--- src/rtl/ray_memory_cached.sv ---
// rtl/ray_memory_cached.sv - octree-walking ray memory client with node cache, depth limit and hit/miss counters
module ray_memory_cached #(
    parameter int POSITION_WIDTH         = 16,
    parameter int DATA_WIDTH             = 24,
    parameter int ADDRESS_WIDTH          = 32,
    parameter int ID_WIDTH               = 4,
    parameter int MASTER_ID              = 0,
    parameter int MATERIAL_ADDRESS_WIDTH = 8,
    parameter int MAX_DEPTH              = 8,
    parameter int CACHE_INDEX_WIDTH      = 4,
    parameter int COUNT_WIDTH            = 16
) (
    input  logic                                 clock,
    input  logic                                 reset,
    input  logic [ADDRESS_WIDTH-1:0]             materialAddress,
    input  logic [ADDRESS_WIDTH-1:0]             treeAddress,
    input  logic                                 flush,
    input  logic                                 traverse,
    input  logic [2:0][POSITION_WIDTH-1:0]       position,
    input  logic                                 writePixel,
    input  logic [23:0]                          pixel,
    input  logic [ADDRESS_WIDTH-1:0]             pixelAddress,
    output logic                                 ready,
    output logic                                 done,
    output logic                                 error,
    output logic [3:0]                           depth,
    output logic [DATA_WIDTH-1:0]                material,
    output logic [COUNT_WIDTH-1:0]               hitCount,
    output logic [COUNT_WIDTH-1:0]               missCount,
    output logic                                 msValid,
    input  logic                                 msTaken,
    output logic [ADDRESS_WIDTH-1:0]             msAddress,
    output logic [DATA_WIDTH-1:0]                msData,
    output logic                                 msWrite,
    output logic [ID_WIDTH-1:0]                  msID,
    input  logic                                 smValid,
    output logic                                 smTaken,
    input  logic [DATA_WIDTH-1:0]                smData,
    input  logic [ID_WIDTH-1:0]                  smID
);

    localparam int KEY_WIDTH = DATA_WIDTH + 3;
    localparam int TAG_WIDTH = KEY_WIDTH - CACHE_INDEX_WIDTH;
    localparam int ENTRIES   = 1 << CACHE_INDEX_WIDTH;

    typedef enum logic [2:0] {
        IDLE,
        PIXEL_REQ,
        LOOKUP,
        NODE_REQ,
        NODE_WAIT,
        MAT_REQ,
        MAT_WAIT
    } state_t;

    state_t state, state_next;

    logic [3:0]            level;
    logic [DATA_WIDTH-1:0] node;

    logic [ENTRIES-1:0]    cache_valid;
    logic [TAG_WIDTH-1:0]  cache_tag  [ENTRIES];
    logic [DATA_WIDTH-1:0] cache_data [ENTRIES];

    logic [POSITION_WIDTH-1:0]    pos_x, pos_y, pos_z;
    logic [2:0]                   octant;
    logic [KEY_WIDTH-1:0]         key;
    logic [CACHE_INDEX_WIDTH-1:0] cache_index;
    logic [TAG_WIDTH-1:0]         cache_key_tag;
    logic                         cache_hit;
    logic                         resp_ok;
    logic                         eval_now;
    logic [DATA_WIDTH-1:0]        eval_word;
    logic                         is_leaf;
    logic                         last_level;
    logic [ADDRESS_WIDTH-1:0]     node_address;
    logic [ADDRESS_WIDTH-1:0]     leaf_material_address;

    // Shifting by the level brings the bit for this tree level to the MSB.
    assign pos_x  = position[0] << level;
    assign pos_y  = position[1] << level;
    assign pos_z  = position[2] << level;
    assign octant = {pos_z[POSITION_WIDTH-1], pos_y[POSITION_WIDTH-1], pos_x[POSITION_WIDTH-1]};

    assign key           = {node, octant};
    assign cache_index   = key[CACHE_INDEX_WIDTH-1:0];
    assign cache_key_tag = key[KEY_WIDTH-1:CACHE_INDEX_WIDTH];
    assign node_address  = treeAddress + ADDRESS_WIDTH'(key);
    assign cache_hit     = cache_valid[cache_index] && (cache_tag[cache_index] == cache_key_tag);

    assign resp_ok  = smValid && (smID == ID_WIDTH'(MASTER_ID));
    assign smTaken  = ((state == NODE_WAIT) || (state == MAT_WAIT)) && resp_ok;
    assign msValid  = (state == PIXEL_REQ) || (state == NODE_REQ) || (state == MAT_REQ);
    assign msID     = ID_WIDTH'(MASTER_ID);
    assign ready    = (state == IDLE);

    // A node word is evaluated either straight from the cache or from the bus response.
    assign eval_word  = (state == NODE_WAIT) ? smData : cache_data[cache_index];
    assign eval_now   = ((state == LOOKUP) && cache_hit) || ((state == NODE_WAIT) && resp_ok);
    assign is_leaf    = &eval_word[DATA_WIDTH-1:MATERIAL_ADDRESS_WIDTH];
    assign last_level = (level == 4'(MAX_DEPTH - 1));
    assign leaf_material_address = materialAddress + ADDRESS_WIDTH'(eval_word[MATERIAL_ADDRESS_WIDTH-1:0]);

    always_comb begin
        state_next = state;
        case (state)
            IDLE: begin
                if (writePixel) begin
                    state_next = PIXEL_REQ;
                end else if (traverse) begin
                    state_next = LOOKUP;
                end
            end
            PIXEL_REQ: if (msTaken) state_next = IDLE;
            LOOKUP:    if (!cache_hit) state_next = NODE_REQ;
            NODE_REQ:  if (msTaken) state_next = NODE_WAIT;
            MAT_REQ:   if (msTaken) state_next = MAT_WAIT;
            MAT_WAIT:  if (resp_ok) state_next = IDLE;
            default:   state_next = state;
        endcase
        if (eval_now) begin
            if (is_leaf) begin
                state_next = MAT_REQ;
            end else if (last_level) begin
                state_next = IDLE;
            end else begin
                state_next = LOOKUP;
            end
        end
    end

    always_ff @(posedge clock) begin
        if (reset) begin
            state       <= IDLE;
            level       <= '0;
            node        <= '0;
            msAddress   <= '0;
            msData      <= '0;
            msWrite     <= 1'b0;
            done        <= 1'b0;
            error       <= 1'b0;
            depth       <= '0;
            material    <= '0;
            hitCount    <= '0;
            missCount   <= '0;
            cache_valid <= '0;
        end else begin
            state <= state_next;
            done  <= 1'b0;
            case (state)
                IDLE: begin
                    if (flush) begin
                        cache_valid <= '0;
                    end
                    if (writePixel) begin
                        msAddress <= pixelAddress;
                        msData    <= DATA_WIDTH'(pixel);
                        msWrite   <= 1'b1;
                    end else if (traverse) begin
                        level <= '0;
                        node  <= '0;
                    end
                end
                LOOKUP: begin
                    if (cache_hit) begin
                        if (hitCount != '1) hitCount <= hitCount + 1'b1;
                    end else begin
                        if (missCount != '1) missCount <= missCount + 1'b1;
                        msAddress <= node_address;
                        msWrite   <= 1'b0;
                    end
                end
                NODE_WAIT: begin
                    if (resp_ok) cache_valid[cache_index] <= 1'b1;
                end
                MAT_WAIT: begin
                    if (resp_ok) begin
                        material <= smData;
                        error    <= 1'b0;
                        done     <= 1'b1;
                    end
                end
                default: ;
            endcase
            if (eval_now) begin
                if (is_leaf) begin
                    depth     <= level;
                    msAddress <= leaf_material_address;
                    msWrite   <= 1'b0;
                end else if (last_level) begin
                    error    <= 1'b1;
                    material <= '0;
                    depth    <= level;
                    done     <= 1'b1;
                end else begin
                    node  <= eval_word;
                    level <= level + 4'd1;
                end
            end
        end
    end

    // Tag/data storage carries no reset; the valid bits alone decide a hit.
    always_ff @(posedge clock) begin
        if (!reset && (state == NODE_WAIT) && resp_ok) begin
            cache_tag[cache_index]  <= cache_key_tag;
            cache_data[cache_index] <= smData;
        end
    end

endmodule
--- config.mk ---
export PLATFORM = asap7
export DESIGN_NAME = ray_memory_cached
export DESIGN_NICKNAME = d
export VERILOG_FILES = /design/src/rtl/ray_memory_cached.sv
export SDC_FILE = /design/constraint.sdc
export NUM_CORES = 1
export LEC_CHECK = 0
export BUFFER_PORTS_ARGS = -buffer_cell BUFx2_ASAP7_75t_R
export CAP_MARGIN = 40
export CORE_MARGIN = 1
export CORE_UTILIZATION = 55
export CORNER = TC
export DETAILED_ROUTE_END_ITERATION = 6
export PLACE_DENSITY = 0.85
export SYNTH_ARGS = -nofsm -noshare
export SYNTH_HDL_FRONTEND = slang
export SYNTH_SLANG_ARGS = --single-unit
--- constraint.sdc ---
# times in ps, capacitances in fF
create_clock -name clock -period 925 [get_ports clock]
set_input_delay 231.25 -clock clock [delete_from_list [all_inputs] [get_ports clock]]
set_output_delay 231.25 -clock clock [all_outputs]
set_load 2 [all_outputs]
After elaboration in Yosys (flattened, before gate mapping):

Memory sizes are Yosys's and may differ from the RTL's.
Index checks and enable logic that the tools add are counted.
W data, S select, Z words.

* bits in registers: 166
* bits in writable memories: 752
* memories: 2
* output and inout bits: 126
* input port bits: 203
* logic and storage cells: 130

Memories
* cache_data: words 16, bits a word 24, read ports 1, clocked after memory_dff 0, wr ports 1, RTL line 63 `logic [DATA_WIDTH-1:0] cache_data [ENTRIES];`
* cache_tag: words 16, bits a word 23, read ports 1, clocked after memory_dff 0, wr ports 1, RTL line 62 `logic [TAG_WIDTH-1:0] cache_tag [ENTRIES];`

* shift operators: 3
* reduce and logical (&&, ||, !) cells: 25
* magnitude comparators: 2
* mux-type cells: 60
* $add $sub $neg: 5
* eq/ne operators: 18
* bitwise logic cells: 2

Operators with widths (count)
* $mux W24: 12
* $mux W32: 4
* $pmux W32 S2: 1
* $shl A16 B4 Y16: 3
* $add A16 B1 Y16 const B: 2
* $add A32 B27 Y32: 1
* $add A32 B8 Y32: 1
* $mux W16: 2
* $mux W4: 8
* $ne A16 B16 Y1 const B: 2
* $pmux W16 S2: 1
* $mux W3: 9
* $eq A23 B23 Y1: 1
* $mux W1: 18
* $pmux W3 S6: 1
* $or A16 B16 Y16: 1
* $reduce_and A16 Y1: 1
* $ne A3 B3 Y1 const B: 5
* $eq A3 B3 Y1 const B: 3
* $reduce_and A3 Y1: 3
* $logic_and A1 B1 Y1: 8
* $reduce_and A7 Y1: 1
* $reduce_bool A7 Y1: 1
* $eq A3 B2 Y1 const B: 2
* 18 further kinds: 24

Longest topological paths before layout:

Gate-level depths: netlist of run 1.

* word-level depth: 8
* depth in mapped cells: 25
* mapped depth without buffers: 18

Worst setup path before layout of run 1:

OpenSTA, ideal clock, no wires.

* path type: input to register
* start: input port position[22] (netlist name)
* end: register msAddress[30]
* setup slack: 86.1 ps
* setup time: 8.3 ps
* required time: 916.7 ps
* path buffers: 4
* cell stages on the path: 22
* data arrival time: 830.6 ps
* cell sequence: NAND2x1 -> OA211x2 -> OR3x1 -> BUFx2 -> AOI22x1 -> BUFx6f -> BUFx6f -> BUFx3 -> OA211x2 -> AO31x2 -> AO211x2 -> OA21x2 -> FAx1 -> INVx1 -> MAJx2 -> MAJx2 -> AO221x2 -> AND5x2 -> AND5x2 -> AND5x2 -> XNOR2x1 -> AOI221x1

* longest elaborated chain between the ends: 8
* elaborated cells between the ends (all ways): 17
* those cells by class: add/sub: 2; eq/ne: 1; shift: 1; mux: 7; reduce/logical: 4; memory: 2

RTL lines
* from (decl): RTL line 19 `input logic [2:0][POSITION_WIDTH-1:0] position,`
* $shl A16 B4 Y16 (*): RTL line 81 `assign pos_y = position[1] << level;`
* branches (longest 6 deep; another with $add A32 B8 Y32)
* $mux W32 (*): RTL line 185 `if (eval_now) begin`
* to (signal assigned): RTL line 156 `msAddress <= pixelAddress;`
* to (signal assigned): RTL line 169 `msAddress <= node_address;`
* to (signal assigned): RTL line 188 `msAddress <= leaf_material_address;`
* to (decl): RTL line 32 `output logic [ADDRESS_WIDTH-1:0] msAddress,`

Every way passes the cells marked *. The select of a mux whose other input is x is not followed.
A chain may end at the register's enable or synchronous reset.

Worst setup path after layout of run 1:

* start: input port position[27] (netlist name)
* end: register material[19]

* longest elaborated chain between the ends: 7
* elaborated cells between the ends (all ways): 13
* those cells by class: eq/ne: 1; shift: 1; mux: 5; reduce/logical: 4; memory: 2

RTL lines
* $shl A16 B4 Y16 (*): RTL line 81
* $mem_v2 Z16 W23 / $bmux W1 S4 (equally long branches)
* $eq A23 B23 Y1 / $mux W1 (equally long branches): RTL line 89 `assign cache_hit = cache_valid[cache_index] && (cache_tag[cache_index] == cache_key_tag);`
* $logic_and A1 B1 Y1: RTL line 89
* $logic_and A1 B1 Y1: RTL line 99 `assign eval_now = ((state == LOOKUP) && cache_hit) || ((state == NODE_WAIT) && resp_ok);`
* $logic_or A1 B1 Y1: RTL line 99
* $mux W24 (*): RTL line 185
* to (signal assigned): RTL line 178 `material <= smData;`
* to (decl): RTL line 27 `output logic [DATA_WIDTH-1:0] material,`

Every way passes the cells marked *; elsewhere a longest branch is shown, timed or not. The select of a mux whose other input is x is not followed.

==> results.md, run 1 <==
* Outcome: finished, final reports clean
* Worst-Margin Slew at between 200 and 300 ps
* Number of CTS-inserted buffers at 47
* Final Skew at roughly 14 ps
* Worst Path Max Fanout at 24
* Setup crit end kind: flip-flop
* Post-synthesis area per instance at 0.1272 um^2
* Crit path kind: in -> reg
* Vias in the first global route at about 45,000
* Sequential Power Share at around 50%
* Drt pass-1 iters at 5
* Clock Sinks at around 920
* Area grow syn2layout at 4.910%
* Clock share of power at between 30% and 40%
* Starting Density at 55.33%
* Die Span Y at 37.53 um
* Rows at approximately 130
* Ant diodes at 0
* Startpoint class of the critical path: input port
* Reg clk slew, reported paths at about 19 ps
* Post-synth ARST share at 0%
* Endpoints failing setup at 0
* CTS root buffer: BUFx8
* WL M3 at approximately 8500 um
* Min-delay worst type: reg -> reg
* TNS Setup at 0 ps
* Core area at 1255 um^2
* First-pass GRT wire length at ~26,000 um
* Post-synth top area share at between 30% and 40%
* Fin crit share at 90.09%
* RSZ-0062 raised after global routing: false
* CP Data Arrival Time at just over 900 ps
* Worst rel slew slack at slightly above 20%
* Top_reg_cell synth: DFFHQNx1
* Area leader, netlist: DFFHQNx1
* Chip width at 37.53 um
* Initial DRC Count at approximately 1,600
* Final ANT Viol Nets at 0
* Internal power at approximately 0.0018 W
* Synthesized area at ~690 um^2
* Final Hold Fails at 0
* M4 WL at 2975 um
* Final #Nets at about 5,700
* Io pins at 329
* Grt ovf at 0
* Depth of the CTS H-tree at 2
* Max IR drop VDD at 1.673 mV
* DIE AREA at ~1400 um^2
* Slew Viols, Final at 0
* Seq/Total Area, Yosys at 38.56%
* Syn Inst Count at 5,459
* Via count at 51,500
* Share of layout cells above drive strength 1 at between 30% and 40%
* Port buffer count at about 320
* Top cells by area, synth: DFFHQNx1, NAND2x1, OA21x2
* Placer Congestion at between 0.6 and 0.7
* Hold buffers post-CTS at 0
* Required time worst endpoint at roughly 1000 ps
* Ys Warns at 1
* Sw Share at between 20% and 30%
* CTS tree: done
* Register bit count reported by yosys at 918
* Later-pin clock latency in the skew report at between 100 and 150 ps
* Routed WL per cell at a little over 3 um
* Yosys cell types at 53
* Net Switching at around 0.00061 W
* Minimum clock period at about 830 ps
* Total power at ~0.0024 W
* Total Wirelength at around 18,000 um
* PD cells at approximately 3300 nW/um^2
* Leakage at around 740 nW
* Post-CTS sizing at 0
* Fmax achieved at 1200 MHz
* Final HPWL DP at around 12,000 um
* Max-capacitance violation count at 0
* Post-CTS Setup Bufs at 0
* DRC Markers at 0
* Pin count of the biggest net entering global routing at between 80 and 90
* Post-route M2 wirelength at 5549 um
* Max Buffers Root-to-Sink at 3
* Vias per inst at around 8.8
* Gate power share at between 10% and 20%
* Gr usage total at between 10% and 20%
==> path summary, 6_finish.rpt <==
check | startpoint | endpoint | slack (ps) | cells past startpoint
hold reg to reg | cache_tag[1][21] | cache_tag[1][21] | 53 | 1
setup / recovery | position[27] | material[19] | 92 | 19
hold / removal | cache_tag[1][21] | cache_tag[1][21] | 53 | 1
setup reg to reg | node[0] | msAddress[30] | 94 | 17
==> sequential cells by signal (all words and copies together), names as in the netlist <==
name	cells
cache_data	384
msAddress	32
cache_valid	16
material	24
cache_tag	368
hitCount	16
depth	4
level	4
node	24
missCount	16
msData	24
done	1
error	1
state	3
msWrite	1
==> critical path, cell delays in order <==
cell,delay (ps)
BUFx2,16
NAND2x1,9
OA211x2,35
OR3x1,22
BUFx3,35
AOI22x1,44
AND3x2,50
BUFx6f,29
AO33x2,50
OR4x1,41
XNOR2x2,31
AND5x1,41
AND4x1,44
AND3x2,44
OR2x2,39
AND3x1,40
NOR2x1,17
BUFx6f,30
OA211x2,47
==> per-stage QoR <==
step	cells	hold WS (ps)	cell area [um^2]	setup WS, ps	utilization (%)
after detailed placement	5753	53.11	706.4	10.48	56.29
after CTS	5839	53.05	728.4	112.1	58.04
final	5839	52.85	728.4	91.67	58.04
after global placement	5749	52.72	705.2	12.27	56.20
after global routing	5839	53.75	728.4	84.32	58.04
after floorplan	5462	51.52	694.4	86.09	-
==> cells in the mapped netlist (8+ instances only) <==
master,number
AND2x2,217
AND3x1,251
AND4x1,22
AO21x1,349
AO221x1,125
AO31x2,38
AO32x1,17
AO33x2,59
AOI211x1,15
AOI21x1,53
BUFx2,468
BUFx3,51
BUFx6f,8
DFFHQNx1,918
INVx1,491
MAJx2,24
NAND2x1,920
NOR2x1,64
OA211x2,229
OA21x2,701
OA222x2,42
OA31x2,10
OAI21x1,14
OR2x2,54
OR3x1,92
OR4x1,31
XNOR2x2,99
XOR2x2,16
==> cell type report <==
class                   count  area, um^2
clock buffers              72       19.86
clock inverters            14       2.100
repair buffers            494       42.75
well taps                 328       9.564
fillers                  5716       526.5
inverters                 494       21.67
multi-input cells        3515       364.6
flip-flops and latches    918       267.7
tie cells                   4      0.1750
==> routing by layer <==
layer / track usage (%) / up-vias / share of wire [%]
M7: 0 / - / 0
M6: 0 / 0 / 0.011
M5: 2.815 / 2 / 3.5
M4: 4.169 / 462 / 17
M3: 29.87 / 4835 / 48
M2: 33.21 / 27640 / 31
M1: - / 18560 / -
==> cells by family after synthesis <==
family	share of synthesized area (%)
AOI/OAI and AO/OA	27.76
xor gates and xnor gates	2.783
adders and majority gates	0.4830
buffers and inverters	8.931
DFF	38.56
other	0.006300
and+or+nand+nor	21.48
==> power groups by stage <==
stage | clock, W | combinational (W) | sequential, W
6_report | 0.000888 | 0.000318 | 0.00121
5_1_grt | 0.000913 | 0.000327 | 0.00121
4_1_cts | 0.000882 | 0.000315 | 0.00122
3_5_place_dp | 0 | 0.000313 | 0.00126
3_3_place_gp | 0 | 0.000311 | 0.00126
2_1_floorplan | 0 | 0.000248 | 0.00125
==> cell usage in the layout (no fill, tap or decap), drive strengths merged, types with 5 or more instances in the layout <==
cell	instances
OA222	42
OR5	6
AOI21	53
AO21	349
DFFHQN	918
OA31	10
NAND2	920
AO32	17
AND2	218
OAI22	7
OR4	31
OA211	229
XNOR2	100
MAJ	24
OA33	5
AO221	126
AOI211	15
AO33	59
AND3	256
AOI22	6
AND4	22
AO22	7
OA21	701
OA22	6
OR2	54
BUF	566
AO31	38
XOR2	20
NOR2	64
OAI21	14
INV	505
OR3	92
AND5	10
Power figures use the tool's default switching activity.
==> run 2, diff against run 1 <==
--- a/config.mk
+++ b/config.mk
@@ -7,10 +7,12 @@
 export LEC_CHECK = 0
 export BUFFER_PORTS_ARGS = -buffer_cell BUFx2_ASAP7_75t_R
 export CAP_MARGIN = 40
+export CORE_ASPECT_RATIO = 0.8
 export CORE_MARGIN = 1
 export CORE_UTILIZATION = 55
 export CORNER = TC
 export DETAILED_ROUTE_END_ITERATION = 6
+export GPL_TIMING_DRIVEN = 0
 export PLACE_DENSITY = 0.85
 export SYNTH_ARGS = -nofsm -noshare
 export SYNTH_HDL_FRONTEND = slang
==> run 2 against run 1 <==
  * The run now ends with design-rule violations unresolved
  * Register-to-register slack got worse by 18 ps
  * Clock power increased by 0.5%
  * Global-route usage increased by 4.0 points
  * Combinational power increased by 11%
  * Setup slack got worse by 47 ps
  * Power increased by 1.5%
  * Via count increased by 11%
  * Final area increased by 2.5%
  * Largest cell class unchanged
==> results.md, run 2 (synthesis gave the netlist of run 1 again) <==
* Post-CTS sizing at 0 (unchanged)
* Routed WL per cell at 3.717 um (+23%)
* Reg clk slew, reported paths at 19 ps (about the same)
* Starting Density at 55.37% (about the same)
* Drt pass-1 iters at 7 (+2)
* Failing checks: design-rule violations
* Grt ovf at 0 (unchanged)
* CP Data Arrival Time at 979 ps (+53 ps)
* CP peak stage delay at 49 ps (about the same)
* Min-delay src: cache_tag[9][21]
* Leakage at 763.5 nW (+2.8%)
* CP max stage cell: AND5x1
* Worst rel slew slack at 61.94% (+42 points)
* Final ANT Viol Nets at 0 (unchanged)
* Fmax achieved at 1136 MHz (-5.3%)
* Final #Nets at 6,017 (+6.0%)
* TNS Setup at 0 ps (unchanged)
* Vias per inst at 9.304 (+5.5%)
* Worst Path Max Fanout at 10 (-58%)
* Core area at 1254 um^2 (about the same)
* DRC Markers at 2 (+2)
* Vias in the first global route at 46,440 (+4.2%)
* Crit path kind: in -> reg
* Top delay family on crit path: simple AND/OR/NAND/NOR gates
* Startpoint class of the critical path: input port
* Worst-Margin Slew at 121.8 ps (-133.4 ps)
* Most used cell, CP: BUFx3
* Final Hold Fails at 0 (unchanged)
* Most common cell after layout, fill and taps aside: NAND2x1
* Total Wirelength at 22,840 um (+29%)
* WL M3 at 9271 um (+9.1%)
* Pin count of the biggest net entering global routing at 27 (-68%)
* Fin crit share at 95.16% (+5.1 points)
* Initial DRC Count at 1,895 (+17%)
* Hold buffers post-CTS at 0 (unchanged)
* Share of layout cells above drive strength 1 at 41.66% (+3.5 points)
* Cell Chain, Critical Path: BUFx2 -> NAND2x1 -> OA211x2 -> OA31x2 -> BUFx2 -> AOI22x1 -> BUFx6f -> BUFx6f -> BUFx3 -> NAND2x1 -> OA33x2 -> AND5x1 -> OA22x2 -> AND4x1 -> AND4x1 -> AND3x2 -> OR2x2 -> BUFx3 -> AND3x1 -> NOR2x1 -> BUFx3 -> OA211x2
* Final HPWL DP at 17,080 um (+48%)
* Biggest register: cache_data
* Port buffer count at 301 (-7.1%)
* Ant diodes at 0 (unchanged)
* Biggest regs: cache_data (384), cache_tag (368), msAddress (32)
* Via count at 57,150 (+11%)
* Depth of the CTS H-tree at 2 (unchanged)
* Post-route M2 wirelength at 6627 um (+19%)
* Max reg flops at 384 (unchanged)
* Setup crit end kind: flip-flop
* CTS root buffer: BUFx8
* Number of CTS-inserted buffers at 48 (+2.1%)
* Area grow syn2layout at 7.501%
* DIE AREA at 1409 um^2 (about the same)
* Outcome: finished with violations
* Max IR drop VDD at 1.588 mV (-5.0%)
* CTS tree: done
* RSZ-0062 raised after global routing: false
* Clock Sinks at 918 (unchanged)
* Filler Cell Count at 5,975 (+4.5%)
* Post-CTS Setup Bufs at 0 (unchanged)
* Endpoints failing setup at 0 (unchanged)
* Placer Congestion at 0.6832 (+11%)
* Required time worst endpoint at 1023 ps (+6 ps)
* Final Skew at 16.18 ps (+1.784 ps)
* Slew Viols, Final at 0 (unchanged)
* Chip width at 41.72 um (+11%)
* Most frequent cells in the layout: NAND2x1, DFFHQNx1, BUFx2, OA21x2, INVx1
* Final hold slack at 52.80 ps (-0.04650 ps)
* Minimum clock period at 880.3 ps (+46.93 ps)
* PD cells at 3290 nW/um^2 (-0.97%)
* Gr usage total at 18.40% (+4.0 points)
* Io pins at 329 (unchanged)
* Buf/Inv on CP at 7 (+3)
* Max-capacitance violation count at 0 (unchanged)
* Max Buffers Root-to-Sink at 3 (unchanged)
* Reg2reg start: level[0]
* Total power at 0.002455 W (+1.5%)
* First element of the critical path: position[18]
* Later-pin clock latency in the skew report at 111 ps (about the same)
* M4 WL at 5783 um (+94%)
* Rows at 117 (-11%)
* First-pass GRT wire length at 31,100 um (+21%)
* Die Span Y at 33.78 um (-10%)
* Min-delay worst type: reg -> reg
[run 2: changes by cell type in the layout (fill, tap and decap cells not counted), sizes merged]
cell,change
BUF,+344
INV,-4
CKINVDC,-1
[run 2: worst paths after layout]
check	endpoint	slack, ps	depth (start not counted)
setup / recovery	material[21]	45	22
hold / removal	cache_tag[9][21]	53	1
setup reg to reg	node[21]	76	22
hold reg to reg	cache_tag[9][21]	53	1
[run 2: layout make-up]
| type | instances | area, um^2 | share of cell area (%) |
|---|---|---|---|
| buffer | 531 | 40.36 | 5.407 |
| clock buffer | 78 | 20.03 | 2.684 |
| clock inverter | 9 | 1.429 | 0.1914 |
| inverter | 494 | 21.65 | 2.901 |
| multi-input combinational | 3515 | 364.5 | 48.84 |
| sequential | 918 | 267.7 | 35.87 |
| tap | 293 | 8.544 | 1.145 |
| tie | 4 | 0.1750 | 0.02344 |
| timing repair buffer | 301 | 21.94 | 2.940 |
[run 2: routing by layer]
metal,vias to the layer above,global-route usage [%],part of all wire (%)
M5,209,4.314,3.9
M6,14,0.5279,0.92
M1,19240,-,-
M3,7197,31.75,41
M7,-,0.1881,0.19
M2,29520,41.35,29
M4,977,13.74,25
[run 2: power breakdown]
group	leakage [nW]	switching (W)	internal (W)
combinational	534	0.000198	0.000153
sequential	197	0.00000940	0.00120
clock	32.3	0.000434	0.000459
[run 2: metrics by stage]
| stage | setup slack [ps] | util (%) | area (um^2) | instances |
|---|---|---|---|---|
| 3_5_place_dp | -27.36 | 57.82 | 724.9 | 6056 |
| 2_1_floorplan | 86.09 | - | 694.4 | 5462 |
| 5_1_grt | 51.75 | 59.53 | 746.4 | 6143 |
| 4_1_cts | 77.49 | 59.53 | 746.4 | 6143 |
| 3_3_place_gp | -22.55 | 57.82 | 724.9 | 6056 |
| 6_report | 44.73 | 59.53 | 746.4 | 6143 |
==> run 3, diff against run 2 <==
--- a/config.mk
+++ b/config.mk
@@ -5,6 +5,7 @@
 export SDC_FILE = /design/constraint.sdc
 export NUM_CORES = 1
 export LEC_CHECK = 0
+export ABC_AREA = 1
 export BUFFER_PORTS_ARGS = -buffer_cell BUFx2_ASAP7_75t_R
 export CAP_MARGIN = 40
 export CORE_ASPECT_RATIO = 0.8
==> run 3 against run 2 <==
  * The run now ends clean
  * Sequential cell count stayed put
  * Maximum frequency is 0.59% lower
  * Global-route usage is 1.1 points higher
  * Clock power is 4.1% higher
  * Final area is 14% higher
  * Hold slack better by 0.41 ps
  * Die area is 14% higher
  * Critical path type unchanged
==> results.md, run 3 <==
* Outcome: finished, final reports clean
* Multi-input gate area at 458.5 um^2 (+26%)
* Chip width at 44.49 um (+6.6%)
* Synthesized area at 794.2 um^2 (+14%)
* Vias per inst at 9.068 (-2.5%)
* Final Hold Fails at 0 (unchanged)
* WL M3 at 11,580 um (+25%)
* Slew Viols, Final at 0 (unchanged)
* Required time worst endpoint at 1017 ps (-7 ps)
* Initial DRC Count at 1,656 (-13%)
* Syn Inst Count at 6,647 (+22%)
* Pin count of the biggest net entering global routing at 27 (unchanged)
* Number of CTS-inserted buffers at 48 (unchanged)
* Fmax achieved at 1129 MHz (-0.59%)
* Final ANT Viol Nets at 0 (unchanged)
* Starting Density at 55.44% (+0.070 points)
* Fin crit share at 95.72% (+0.56 points)
* Reg clk slew, reported paths at 18 ps (-2 ps)
* Top_reg_cell synth: DFFHQNx1
* Final hold slack at 53.21 ps (+0.4090 ps)
* Count leader, synth: NOR2x1
* Max IR drop VDD at 2.114 mV (+33%)
* Drt pass-1 iters at 6 (-1)
* Max-capacitance violation count at 0 (unchanged)
* Ys Warns at 1 (unchanged)
* Post-synth top cells: NOR2x1, AO21x1, DFFHQNx1, INVx1, AOI21x1
* Final HPWL DP at 19,990 um (+17%)
* CTS root buffer: BUFx8
* Top cells by area, synth: DFFHQNx1, NOR2x1, AO21x1
* RSZ-0062 raised after global routing: false
* Post-synthesis area per instance at 0.1195 um^2 (-6.1%)
* Post-route M2 wirelength at 7770 um (+17%)
* Final Cell Area at 849.3 um^2 (+14%)
* Layout Cells excl Fill at 7,356 (+20%)
* Later-pin clock latency in the skew report at 119 ps (+8 ps)
* Via count at 66,700 (+17%)
* Area of placed instances at 826.1 um^2 (+14%)
* Seq/Total Area, Yosys at 33.70% (-4.9 points)
* Depth of the CTS H-tree at 2 (unchanged)
* Routed WL per cell at 3.701 um (-0.44%)
* Crit path kind: in -> reg
* Ant diodes at 0 (unchanged)
* Core area at 1432 um^2 (+14%)
* Rows at 125 (+6.8%)
* Post-CTS sizing at 0 (unchanged)
* Register bit count reported by yosys at 918 (unchanged)
* Biggest regs: cache_data (384), cache_tag (368), msAddress (32)
* Most common cell after layout, fill and taps aside: NOR2x1
* CTS tree: done
* Setup crit end kind: flip-flop
* Final #Nets at 7,212 (+20%)
* Most frequent cells in the layout: NOR2x1, AO21x1, DFFHQNx1, BUFx2, INVx1
* Final Skew at 17.97 ps (+1.797 ps)
* Total power at 0.002682 W (+9.2%)
* Filler Cell Count at 7,010 (+17%)
* DRC Markers at 0 (-2)
* First-pass GRT wire length at 37,250 um (+20%)
* Worst-Margin Slew at 146.1 ps (+24.27 ps)
* Util after Layout at 59.29% (-0.24 points)
* Post-synth ARST share at 0% (unchanged)
* Post-synth top area share at 33.70% (-4.9 points)
* Share of layout cells above drive strength 1 at 20.01% (-22 points)
* Yosys cell types at 43 (-19%)
* Grt ovf at 0 (unchanged)
* Port buffer count at 306 (+1.7%)
* Leakage at 777.4 nW (+1.8%)
* Worst Path Max Fanout at 10 (unchanged)
* Die Span Y at 35.99 um (+6.5%)
* CP Data Arrival Time at 977 ps (about the same)
* PD cells at 3159 nW/um^2 (-4.0%)
* Endpoints failing setup at 0 (unchanged)
* Worst rel slew slack at 54.35% (-7.6 points)
* M4 WL at 6232 um (+7.8%)
* DIE AREA at 1601 um^2 (+14%)
* Hold buffers post-CTS at 0 (unchanged)
* Max reg flops at 384 (unchanged)
* Gr usage total at 19.49% (+1.1 points)
* Placer Congestion at 0.7193 (+5.3%)
* Sequential cell area at 267.7 um^2 (unchanged)
* Post-CTS Setup Bufs at 0 (unchanged)
* Clock Sinks at 918 (unchanged)
* Startpoint class of the critical path: input port
* Area leader, netlist: DFFHQNx1
* Io pins at 329 (unchanged)
* Minimum clock period at 885.5 ps (+5.184 ps)
* Max Buffers Root-to-Sink at 3 (unchanged)
* Vias in the first global route at 56,170 (+21%)
* Min-delay worst type: reg -> reg
* Total Wirelength at 27,220 um (+19%)
* Area grow syn2layout at 6.930%
* Biggest register: cache_data
* Dpl cells at 7,271 (+20%)
## run 3: cell count changes after synthesis, sizes merged, moves of 85 or more
cell and delta:
OA21 -446, OA211 -229, AND3 -129, INV +133, AO221 -118, NAND2 -417
AND2 -85, AO21 +578, NOR2 +1107, AOI21 +501, OAI21 +521
## run 3: path summary, 6_finish.rpt
kind / from / to / slack (ps) / cells past startpoint
setup / recovery: position[14] / node[13] / 40 / 24
hold / removal: hitCount[5] / hitCount[5] / 53 / 1
setup reg to reg: level[1] / node[12] / 56 / 24
hold reg to reg: hitCount[5] / hitCount[5] / 53 / 1
## run 3: final cells by class
cell class,count,area share (%)
Clock inverter,8,0.2661
Sequential cell,918,31.52
Clock buffer,77,2.457
Buffer,519,4.755
Tap cell,313,1.075
Tie cell,4,0.02060
Inverter,627,3.257
Multi-Input combinational cell,4582,53.98
Timing Repair Buffer,308,2.668
## run 3: routing by layer
metal / track usage (%) / share of wire [%]
M7: 0.1413 / 0.070
M5: 5.992 / 5.1
M2: 41.84 / 29
M3: 35.38 / 43
M6: 0.7106 / 0.80
M4: 12.72 / 23
## run 3: where the power goes
group | internal (W) | switching [W]
combinational | 0.000189 | 0.000337
clock | 0.000485 | 0.000444
sequential | 0.00121 | 0.0000136
total | 0.00189 | 0.000794
## run 3: kinds of logic (layout without fill, tap and decap cells)
family	Yosys count	in the layout	synth area share [%]
xor+xnor	76	76	1.535
fa+ha+maj	2	2	0.04222
flops	918	918	33.70
simple gates	2062	2062	23.70
compound gates	2442	2442	32.45
buf+inv	1146	1539	8.567
other cells	1	4	0.005507
## run 3: metrics by stage
stage	setup WS, ps	TNS (ps)
finish	39.55	0
global route	50.53	0
CTS	83.32	0
detailed placement	-31.94	-1730
global placement	-60.58	-3143
floorplan	120.5	0
## run 3: worst max-delay path, stage by stage
cell and delay [ps]:
BUFx2 16, OAI21x1 13, NOR2x1 17, INVx1 13
AOI21x1 11, OAI21x1 51, NAND2x2 36, BUFx3 47
NOR2x1 63, INVx2 43, BUFx2 54, OAI22x1 27
OAI21x1 19, NAND3x1 26, OAI21x1 29, NOR2x1 20
NAND2x1 13, NOR2x1 17, NAND2x2 22, NAND2x1 42
NOR2x2 41, BUFx2 43, AO21x1 34, NOR2x1 13
